==> src/rtl/framed_packet_tx.sv <==
// rtl/framed_packet_tx.sv - byte-serial framing transmitter with escaping, XOR checksum and backpressure
module framed_packet_tx #(
  parameter int          DATA_BYTES = 4,
  parameter bit          CSUM_EN    = 1'b1,
  parameter logic [7:0]  FLAG       = 8'h7E,
  parameter logic [7:0]  ESC        = 8'h7D,
  parameter logic [7:0]  ESC_XOR    = 8'h20
) (
  input  logic                    clk,
  input  logic                    rst_n,
  input  logic                    in_valid,
  output logic                    in_ready,
  input  logic [DATA_BYTES*8-1:0] in_data,
  output logic [7:0]              tx_byte,
  output logic                    tx_valid,
  input  logic                    tx_ready,
  output logic                    busy,
  output logic                    frame_done
);

  localparam int DW = DATA_BYTES * 8;
  localparam int IW = (DATA_BYTES > 1) ? $clog2(DATA_BYTES) : 1;
  localparam logic [IW-1:0] LAST = IW'(DATA_BYTES - 1);

  typedef enum logic [2:0] {
    S_IDLE, S_START, S_DATA, S_DESC, S_CSUM, S_CESC, S_END
  } state_t;

  state_t        state, state_nx;
  logic [DW-1:0] shreg;
  logic [IW-1:0] idx;
  logic [7:0]    csum;
  logic          frame_done_q;

  logic [7:0] cur;
  logic       cur_esc, csum_esc, is_last, beat, capture, data_adv;

  // The current data byte always sits at the top of the shift register
  assign cur      = shreg[DW-1 -: 8];
  assign cur_esc  = (cur == FLAG) || (cur == ESC);
  assign csum_esc = (csum == FLAG) || (csum == ESC);
  assign is_last  = (idx == LAST);
  assign beat     = tx_valid && tx_ready;
  assign capture  = in_valid && in_ready;
  // A raw data byte is consumed either by its plain beat or by the second half of its escape pair
  assign data_adv = beat && (((state == S_DATA) && !cur_esc) || (state == S_DESC));

  // State register plus packet datapath; capture has priority since it only happens in IDLE or on the END beat
  always_ff @(posedge clk or negedge rst_n) begin
    if (!rst_n) begin
      state        <= S_IDLE;
      shreg        <= '0;
      idx          <= '0;
      csum         <= '0;
      frame_done_q <= 1'b0;
    end else begin
      state        <= state_nx;
      frame_done_q <= beat && (state == S_END);
      if (capture) begin
        shreg <= in_data;
        csum  <= '0;
        idx   <= '0;
      end else if (data_adv) begin
        csum  <= csum ^ cur;
        shreg <= shreg << 8;
        if (!is_last) idx <= idx + IW'(1);
      end
    end
  end

  // Next-state decode; every transition out of a transmitting state waits for a beat
  always_comb begin
    state_nx = state;
    case (state)
      S_IDLE:  if (in_valid) state_nx = S_START;
      S_START: if (beat) state_nx = S_DATA;
      S_DATA, S_DESC: begin
        if (beat) begin
          if ((state == S_DATA) && cur_esc) state_nx = S_DESC;
          else if (!is_last)                state_nx = S_DATA;
          else if (CSUM_EN)                 state_nx = S_CSUM;
          else                              state_nx = S_END;
        end
      end
      S_CSUM:  if (beat) state_nx = csum_esc ? S_CESC : S_END;
      S_CESC:  if (beat) state_nx = S_END;
      S_END:   if (beat) state_nx = in_valid ? S_START : S_IDLE;
      default: state_nx = S_IDLE;
    endcase
  end

  // Output decode; tx_byte depends only on registered state so it holds through stalls
  always_comb begin
    tx_byte = 8'h00;
    case (state)
      S_START: tx_byte = FLAG;
      S_DATA:  tx_byte = cur_esc ? ESC : cur;
      S_DESC:  tx_byte = cur ^ ESC_XOR;
      S_CSUM:  tx_byte = csum_esc ? ESC : csum;
      S_CESC:  tx_byte = csum ^ ESC_XOR;
      S_END:   tx_byte = FLAG;
      default: tx_byte = 8'h00;
    endcase
    tx_valid   = (state != S_IDLE);
    busy       = (state != S_IDLE);
    in_ready   = (state == S_IDLE) || ((state == S_END) && tx_ready);
    frame_done = frame_done_q;
  end

endmodule
==> config.mk <==
export PLATFORM = asap7
export DESIGN_NAME = framed_packet_tx
export DESIGN_NICKNAME = d
export VERILOG_FILES = /design/src/rtl/framed_packet_tx.sv
export SDC_FILE = /design/constraint.sdc
export NUM_CORES = 1
export LEC_CHECK = 0
export ABC_AREA = 1
export BUFFER_PORTS_ARGS = -buffer_cell BUFx2_ASAP7_75t_R
export CAP_MARGIN = 40
export CORE_MARGIN = 2
export CORE_UTILIZATION = 30
export CORNER = BC
export DETAILED_ROUTE_END_ITERATION = 8
export PLACE_DENSITY = 0.5
export SYNTH_ARGS = -nofsm -noshare
export SYNTH_HDL_FRONTEND = slang
export SYNTH_SLANG_ARGS = --single-unit
export TNS_END_PERCENT = 20
==> constraint.sdc <==
# times in ps, capacitances in fF
create_clock -name clk -period 610 [get_ports clk]
set_input_delay 0 -clock clk [delete_from_list [all_inputs] [get_ports clk]]
set_output_delay 0 -clock clk [all_outputs]
set_load 1 [all_outputs]
==> flow_summary.toml, run 1 <==
[placement]
post_dp_cell_area_sq_um = 56.2
dp_hpwl_um = 770
port_buffers = 47
gp_congestion = 0.533
place_ws_ps = 224

[critical_path]
arrival_ps = 430
crit_path_max_fanout = 19
cp_cell_sequence = "NAND3x1 > OAI21x1 > NAND2x2 > OAI21x1 > BUFx10 > NAND2x2 > NAND2x1"
worst_setup_path_start_kind = "flop"
crit_type = "reg2reg"
cp_top_family = "simple AND/OR/NAND/NOR gates"
cp.buffers_inverters = 1
cp_slowest_cell = "DFFASRHQNx1"
end_kind = "flop"
max_stage_delay_ps = 78
cp.required_ps = 651

[finish]
final_nets = 592
area.growth.synth_to_final_pct = 27.8
final_area_sq_um = 62.9
layout_common_cells = "BUFx2, NAND2x1, INVx1"
drive_gt1_share_pct = 30.2
final_common_cell = "BUFx2"
fillers = 858
diodes = 0

[timing]
hold_viol_final = 2
rsz0062_at_grt = "no"
drv_slew = 0
timing.fmax_mhz = 2570
setup_viol_count_final = 0
finalSetupTns_ps = 0
clock_skew_ps = 2.60
period_needed_ps = 389
final.period_utilization_pct = 63.7
whs_ps = -3.23
setup_slack_ps = 221
relSlewSlack_pct = 33.6
worst_slew_pin_slew_ps = 212

[detailed_routing]
wl_mm = 1.06
m3_length_um = 525
antenna_left = 0
first_pass_iters = 4
drcViolationCount = 0
wl_per_cell_um = 1.63
wl_m2_um = 427
vias = 3595
wl_m4_um = 74
drtIter0Drc = 93
via_per_inst = 5.54

[global_routing]
grt_overflow = 0
track_usage_pct = 4.79
grt_pass1_wl_mm = 1.73
grt_pass1_vias = 3539
grt_max_degree = 42

[worst_hold_path]
hp-class = "in2async"

[cts]
root_buffer = "BUFx4"
cts_sinks = 46
htree_levels = 2
ctsLongestPathBuffers = 2
cts_tree = "done"
clock_latency_ps = 45
clkTransAtPathRegs_ps = 21
post_cts_resized = 0
numCtsBuffers = 5

[synthesis]
yosys.area.top_type = "DFFASRHQNx1"
postSynthCellCount = 390
synth_seq_cells = 46
synthTopCellsByArea = "DFFASRHQNx1, NAND2x1, NOR2x1, AOI21x1, INVx1"
ys_warn_count = 1
synth_ff_type = "DFFASRHQNx1"
synth_area_sq_um = 49.3
ys_types = 27
yosysSeqAreaShare_pct = 35.4
yosysTopAreaCellShare_pct = 35.4
postSynthAreaPerCell_sq_um = 0.126
synthArstFlopShare_pct = 100

[floorplanning]
io-pin-count = 48
die-area_sq_um = 283
initial_utilization_pct = 31.1
die_x_um = 16.8
core-area_sq_um = 158
std_cell_rows = 46
die_y_um = 16.8

[power]
switching_power_mw = 0.383
p_comb_share_pct = 63.2
p_seq_share_pct = 27.3
sw_frac_of_total_pct = 48.4
p_int_mw = 0.408
p_leak_nw = 32.0
vdd_ir_drop_max_uv = 2770
p_clk_share_pct = 9.5
p_per_area_mw_per_mm2 = 12600

[outcome]
violations = "hold timing"
run_status = "finished with violations"

[run]
drv_cap = 0
final cells by class:
| type | instances | area [sq um] | share of cell area, % |
|---|---|---|---|
| multi-input cells | 258 | 27.1 | 43.1 |
| clock buffers | 7 | 0.816 | 1.30 |
| inverters | 69 | 3.05 | 4.84 |
| flip-flops and latches | 46 | 17.4 | 27.7 |
| well taps | 92 | 2.68 | 4.26 |
| tie cells | 46 | 2.01 | 3.20 |
| clock inverters | 1 | 0.102 | 0.162 |
| repair buffers | 130 | 9.70 | 15.4 |
tightest hold or removal path: cells and delay by family:
family	cells	cell delay (ps)
buffers and inverters	3	70
cell usage after synthesis (2+ instances only):
cell type,n
XOR2x2,4
INVx2,2
NAND2x1,96
INVx1,67
OAI21x1,17
AO21x1,12
AO221x1,5
NAND2x2,12
NOR3x1,4
AOI21x1,26
NOR2x1,43
BUFx6f,2
BUFx4f,2
XNOR2x2,8
BUFx2,11
DFFASRHQNx1,46
AND3x1,11
NAND3x1,13
metrics by stage:
stage | std cells | power, mW | util (%)
2_1_floorplan | 435 | 0.646 | -
3_3_place_gp | 559 | 0.703 | 35.3
3_5_place_dp | 561 | 0.711 | 35.5
4_1_cts | 649 | 0.799 | 39.8
5_1_grt | 649 | 0.830 | 39.8
6_report | 649 | 0.791 | 39.8
flip-flops by register name, summed over array words and instances (netlist names):
signal      flops
state           3
shreg          32
idx             2
csum            8
frame_done      1
layer usage:
layer / vias to the layer above / global-route usage [%] / share of wire [%]
M1: 1473 / - / -
M2: 1978 / 10.2 / 40
M3: 113 / 9.83 / 50
M4: 31 / 1.73 / 7.0
M5: 0 / 1.37 / 3.0
M6: 0 / 0 / 0
M7: - / 0 / 0
path summary, 6_finish.rpt:
check,startpoint,slack [ps],to,cells after the start
worst max register to register,state[0],221,csum[2],7
worst max-delay path,state[0],221,csum[2],7
max in group asynchronous,rst_n,552,csum[2],4
min in group clk,in_data[21],1,shreg[21],7
worst min-delay path,rst_n,-3,csum[0],3
worst min register to register,idx[1],44,idx[1],1
kinds of logic after synthesis:
| logic type | count (synthesis) | synth area share [%] |
|---|---|---|
| AO/OA/AOI/OAI | 63 | 14.6 |
| XOR/XNOR | 12 | 3.91 |
| buffers and inverters | 85 | 9.41 |
| flip-flops | 46 | 35.4 |
| other | 1 | 0.0888 |
| AND/OR/NAND/NOR | 183 | 36.6 |
what timing repair did:
item / in CTS / in global routing
hold endpoints to repair: 82 / 0
setup buffers: 0 / 0
setup endpoints to repair: 0 / 0
hold buffers: 80 / 0
power by group through the flow:
stage                     clock network [mW]  registers (mW)  logic (mW)
final                                 0.0752           0.216       0.500
after global routing                  0.0804           0.220       0.530
after CTS                             0.0768           0.217       0.506
after detailed placement                   0           0.220       0.491
after global placement                     0           0.220       0.483
after floorplan                            0           0.210       0.436
Power figures use the tool's default switching activity.
==> run 2, diff against run 1 <==
- clock period: 610 -> 380 ps (I/O delays scaled with it)
==> run 2 against run 1 <==
Clock power rose by 52%. Core utilization barely moved. Critical path type unchanged. Via count rose by 2.3%. Clock skew rose by 0.071 ps. Largest power group unchanged. The flow now finishes without violations.
==> flow_summary.toml, run 2 (synthesis results as in run 1) <==
[timing]
whs_ps = 1.12
relSlewSlack_pct = 50.5
finalSetupTns_ps = 0
period_needed_ps = 282
setup_slack_ps = 97.5
drv_slew = 0
setup_viol_count_final = 0
hold_viol_final = 0
timing.fmax_mhz = 3540
clock_skew_ps = 2.67
worst_slew_pin_slew_ps = 159
rsz0062_at_grt = "no"
final.period_utilization_pct = 74.3

[cts]
cts_sinks = 46
numCtsBuffers = 5
postCtsHoldBufs = 77
htree_levels = 2
post_cts_resized = 0
cts_setup_buffers = 0
root_buffer = "BUFx4"
cts_tree = "done"
clock_latency_ps = 44
clkTransAtPathRegs_ps = 21
ctsLongestPathBuffers = 2

[floorplanning]
std_cell_rows = 46
core-area_sq_um = 158
io-pin-count = 48
initial_utilization_pct = 31.1
die-area_sq_um = 283
die_x_um = 16.8
die_y_um = 16.8

[detailed_routing]
wl_mm = 1.07
antenna_left = 0
vias = 3677
drtIter0Drc = 31
first_pass_iters = 3
drcViolationCount = 0
wl_per_cell_um = 1.64
via_per_inst = 5.66

[placement]
place_ws_ps = 103
dp_hpwl_um = 759
gp_congestion = 0.529
post_dp_cell_area_sq_um = 56.5
dp_cells = 565
port_buffers = 47

[finish]
diodes = 0
largest_reg_flops = 32
drive_gt1_share_pct = 30.3
final_area_sq_um = 63.0
fin_util_pct = 39.8
final_nets = 593
final_common_cell = "BUFx2"
fillers = 859
layout_common_cells = "BUFx2, NAND2x1, INVx1"
final_cells = 650
largestRegisters = "shreg: 32 flops, csum: 8 flops, state: 3 flops"
area.growth.synth_to_final_pct = 27.9
regMostFlops = "shreg"

[power]
switching_power_mw = 0.618
sw_frac_of_total_pct = 48.7
p_leak_nw = 32.1
p_seq_share_pct = 27.4
p_total_mw = 1.27
p_per_area_mw_per_mm2 = 20100
vdd_ir_drop_max_uv = 3510
p_clk_share_pct = 9.0
p_int_mw = 0.649
p_comb_share_pct = 63.6

[global_routing]
grt_overflow = 0
grt_pass1_wl_mm = 1.73
track_usage_pct = 4.70
grt_max_degree = 45
grt_pass1_vias = 3541

[critical_path]
cp_cell_sequence = "NAND2x1 > NOR2x1 > NAND2x1 > AOI21x1 > AOI21x1 > BUFx3 > NAND2x1 > NAND2x1"
arrival_ps = 313
cp.buffers_inverters = 1
end_kind = "flop"
max_stage_delay_ps = 78
crit_path_max_fanout = 28
cp_top_family = "simple AND/OR/NAND/NOR gates"
worst_path_most_repeated_cell = "NAND2x1"
cp.required_ps = 411
worst_setup_path_start_kind = "flop"
cp_slowest_cell = "DFFASRHQNx1"
crit_type = "reg2reg"

[worst_hold_path]
hp-class = "in2reg"

[outcome]
run_status = "complete, no violations"

[run]
drv_cap = 0
## run 2: changes by cell type in the layout (fill, tap and decap cells not counted)
cell     previous run  this run
BUFx8               0         1
BUFx3               1         6
BUFx2             128       125
BUFx12f             0         1
BUFx6f              1         0
BUFx12              1         0
BUFx10              1         0
## run 2: per-layer routing
metal  vias to the layer above  wire (um)  global-route usage, %
M3                         150        517                   9.56
M2                        2027        445                   10.5
M4                          25         76                   1.60
M7                           -          0                      0
M6                           0          0                      0
M1                        1475          -                      -
M5                           0         25                   1.04
## run 2: layout make-up
cell class | count | area (sq um) | share of cell area, %
tie cells | 46 | 2.01 | 3.19
inverters | 69 | 3.05 | 4.84
flip-flops and latches | 46 | 17.4 | 27.7
repair buffers | 131 | 9.83 | 15.6
clock inverters | 1 | 0.102 | 0.162
well taps | 92 | 2.68 | 4.26
clock buffers | 7 | 0.758 | 1.20
multi-input cells | 258 | 27.1 | 43.1
## run 2: path summary, 6_finish.rpt
path / start / endpoint / slack [ps] / depth (start not counted)
worst min-delay path: in_data[14] / shreg[14] / 1 / 7
worst max-delay path: state[0] / shreg[25] / 98 / 8
max in group asynchronous: rst_n / csum[2] / 319 / 4
worst min register to register: idx[1] / idx[1] / 45 / 1
min in group asynchronous: rst_n / csum[6] / 3 / 3
worst max register to register: state[0] / shreg[25] / 98 / 8
## run 2: power by group through the flow
stage	Combinational [mW]	Sequential, mW	Clock (mW)
2_1_floorplan	0.700	0.337	0
3_3_place_gp	0.784	0.352	0
3_5_place_dp	0.792	0.353	0
4_1_cts	0.816	0.348	0.116
5_1_grt	0.854	0.353	0.121
6_report	0.806	0.347	0.114
## run 2: tightest hold or removal path, cell delays in order
cell and delay [ps]:
BUFx2 10, BUFx2 12, BUFx2 12, INVx1 5, NOR2x1 8, AOI21x1 7, NAND2x1 6
==> run 3, diff against run 2 <==
- PLACE_DENSITY: 0.5 -> 0.51
- clock period: 380 -> 255 ps (I/O delays scaled with it)
==> run 3 against run 2 <==
Wire length is 0.47% lower. Hold slack got worse by 0.55 ps. First-iteration DRC count increased by 71%. Highest routed layer unchanged. Final cell count rose by 1.1%. Critical endpoint is now tx_byte[1]. Non-clock buffer count rose by 7.
==> flow_summary.toml, run 3 (synthesis results as in run 1) <==
[power]
p_seq_share_pct = 26.6
sw_frac_of_total_pct = 48.2
p_clk_share_pct = 9.5
p_int_mw = 0.989
vdd_ir_drop_max_uv = 6270
switching_power_mw = 0.919
p_leak_nw = 32.8
p_per_area_mw_per_mm2 = 30000
p_comb_share_pct = 63.9

[floorplanning]
core-area_sq_um = 158
initial_utilization_pct = 31.1
std_cell_rows = 46
io-pin-count = 48
die-area_sq_um = 283
die_y_um = 16.8
die_x_um = 16.8

[placement]
dp_hpwl_um = 763
place_ws_ps = 29.1
post_dp_cell_area_sq_um = 56.9
gp_congestion = 0.528
port_buffers = 47

[timing]
rsz0062_at_grt = "no"
setup_viol_count_final = 0
clock_skew_ps = 2.56
relSlewSlack_pct = 55.0
worst_slew_pin_slew_ps = 144
timing.fmax_mhz = 4250
setup_slack_ps = 19.6
drv_slew = 0
period_needed_ps = 235
finalSetupTns_ps = 0
final.period_utilization_pct = 92.3
whs_ps = 0.568
hold_viol_final = 0

[global_routing]
track_usage_pct = 4.75
grt_overflow = 0
grt_pass1_vias = 3524
grt_max_degree = 40
grt_pass1_wl_mm = 1.74

[detailed_routing]
drtIter0Drc = 53
antenna_left = 0
vias = 3576
via_per_inst = 5.44
wl_mm = 1.06
wl_per_cell_um = 1.61
drcViolationCount = 0
first_pass_iters = 3

[finish]
final_common_cell = "BUFx2"
largest_reg_flops = 32
largestRegisters = "shreg: 32 flops, csum: 8 flops, state: 3 flops"
layout_common_cells = "BUFx2, NAND2x1, INVx1"
final_area_sq_um = 63.7
regMostFlops = "shreg"
drive_gt1_share_pct = 31.2
area.growth.synth_to_final_pct = 29.3
multiInputGateArea_sq_um = 27.1
fillers = 827
final_nets = 600
regArea_sq_um = 17.4
diodes = 0

[cts]
root_buffer = "BUFx4"
clkTransAtPathRegs_ps = 20
cts_sinks = 46
cts_tree = "done"
clock_latency_ps = 44
cts_setup_buffers = 0
numCtsBuffers = 5
ctsLongestPathBuffers = 2
post_cts_resized = 0
postCtsHoldBufs = 80
htree_levels = 2

[run]
drv_cap = 0

[critical_path]
end_kind = "output pin"
arrival_ps = 235
worst_setup_path_start_kind = "flop"
r2r_cells = 9
crit_type = "reg2out"
cp.required_ps = 255
crit_path_max_fanout = 9

[worst_hold_path]
hp-class = "in2async"

[outcome]
run_status = "complete, no violations"
run 3: area by class of cell:
type,instances,share of cell area (%)
Multi-Input combinational cell,258,42.6
Inverter,69,4.79
Sequential cell,46,27.4
Timing Repair Buffer,138,16.3
Clock inverter,1,0.160
Tie cell,46,3.16
Clock buffer,7,1.35
Tap cell,92,4.21
run 3: worst paths after layout:
check | start | to | slack, ps
setup / recovery | state[1] | tx_byte[1] | 20
hold / removal | rst_n | shreg[30] | 0.6
setup reg to reg | state[2] | shreg[14] | 24
hold reg to reg | idx[1] | idx[1] | 45
max in group asynchronous | rst_n | csum[0] | 199
min in group clk | in_data[17] | shreg[17] | 2
run 3: power by group through the flow:
stage / combinational, mW / sequential (mW) / clock, mW
after CTS: 1.23 / 0.509 / 0.187
after global placement: 1.20 / 0.515 / 0
after global routing: 1.29 / 0.517 / 0.194
final: 1.22 / 0.508 / 0.181
after floorplan: 1.04 / 0.502 / 0
after detailed placement: 1.20 / 0.517 / 0
run 3: routing by layer:
layer  track usage [%]  wire (um)  vias up
M1                   -          -     1489
M2                10.2        428     1920
M5                1.23         27        0
M3                9.78        532      140
M6                   0          0        0
M4                1.75         72       27
M7                   0          0        -
run 3: worst max-delay path, cell delays in order, from the launching register on:
cell	delay, ps
DFFASRHQNx1	63
INVx2	23
NOR2x1	29
INVx1	21
AOI21x1	16
AOI21x1	13
OAI21x1	10
BUFx2	15
run 3: stage by stage:
stage	std cells	total power, mW	util [%]
detailed placement	569	1.71	35.9
global placement	569	1.71	35.9
global route	657	2.00	40.2
floorplan	435	1.55	-
finish	657	1.91	40.2
CTS	657	1.93	40.2
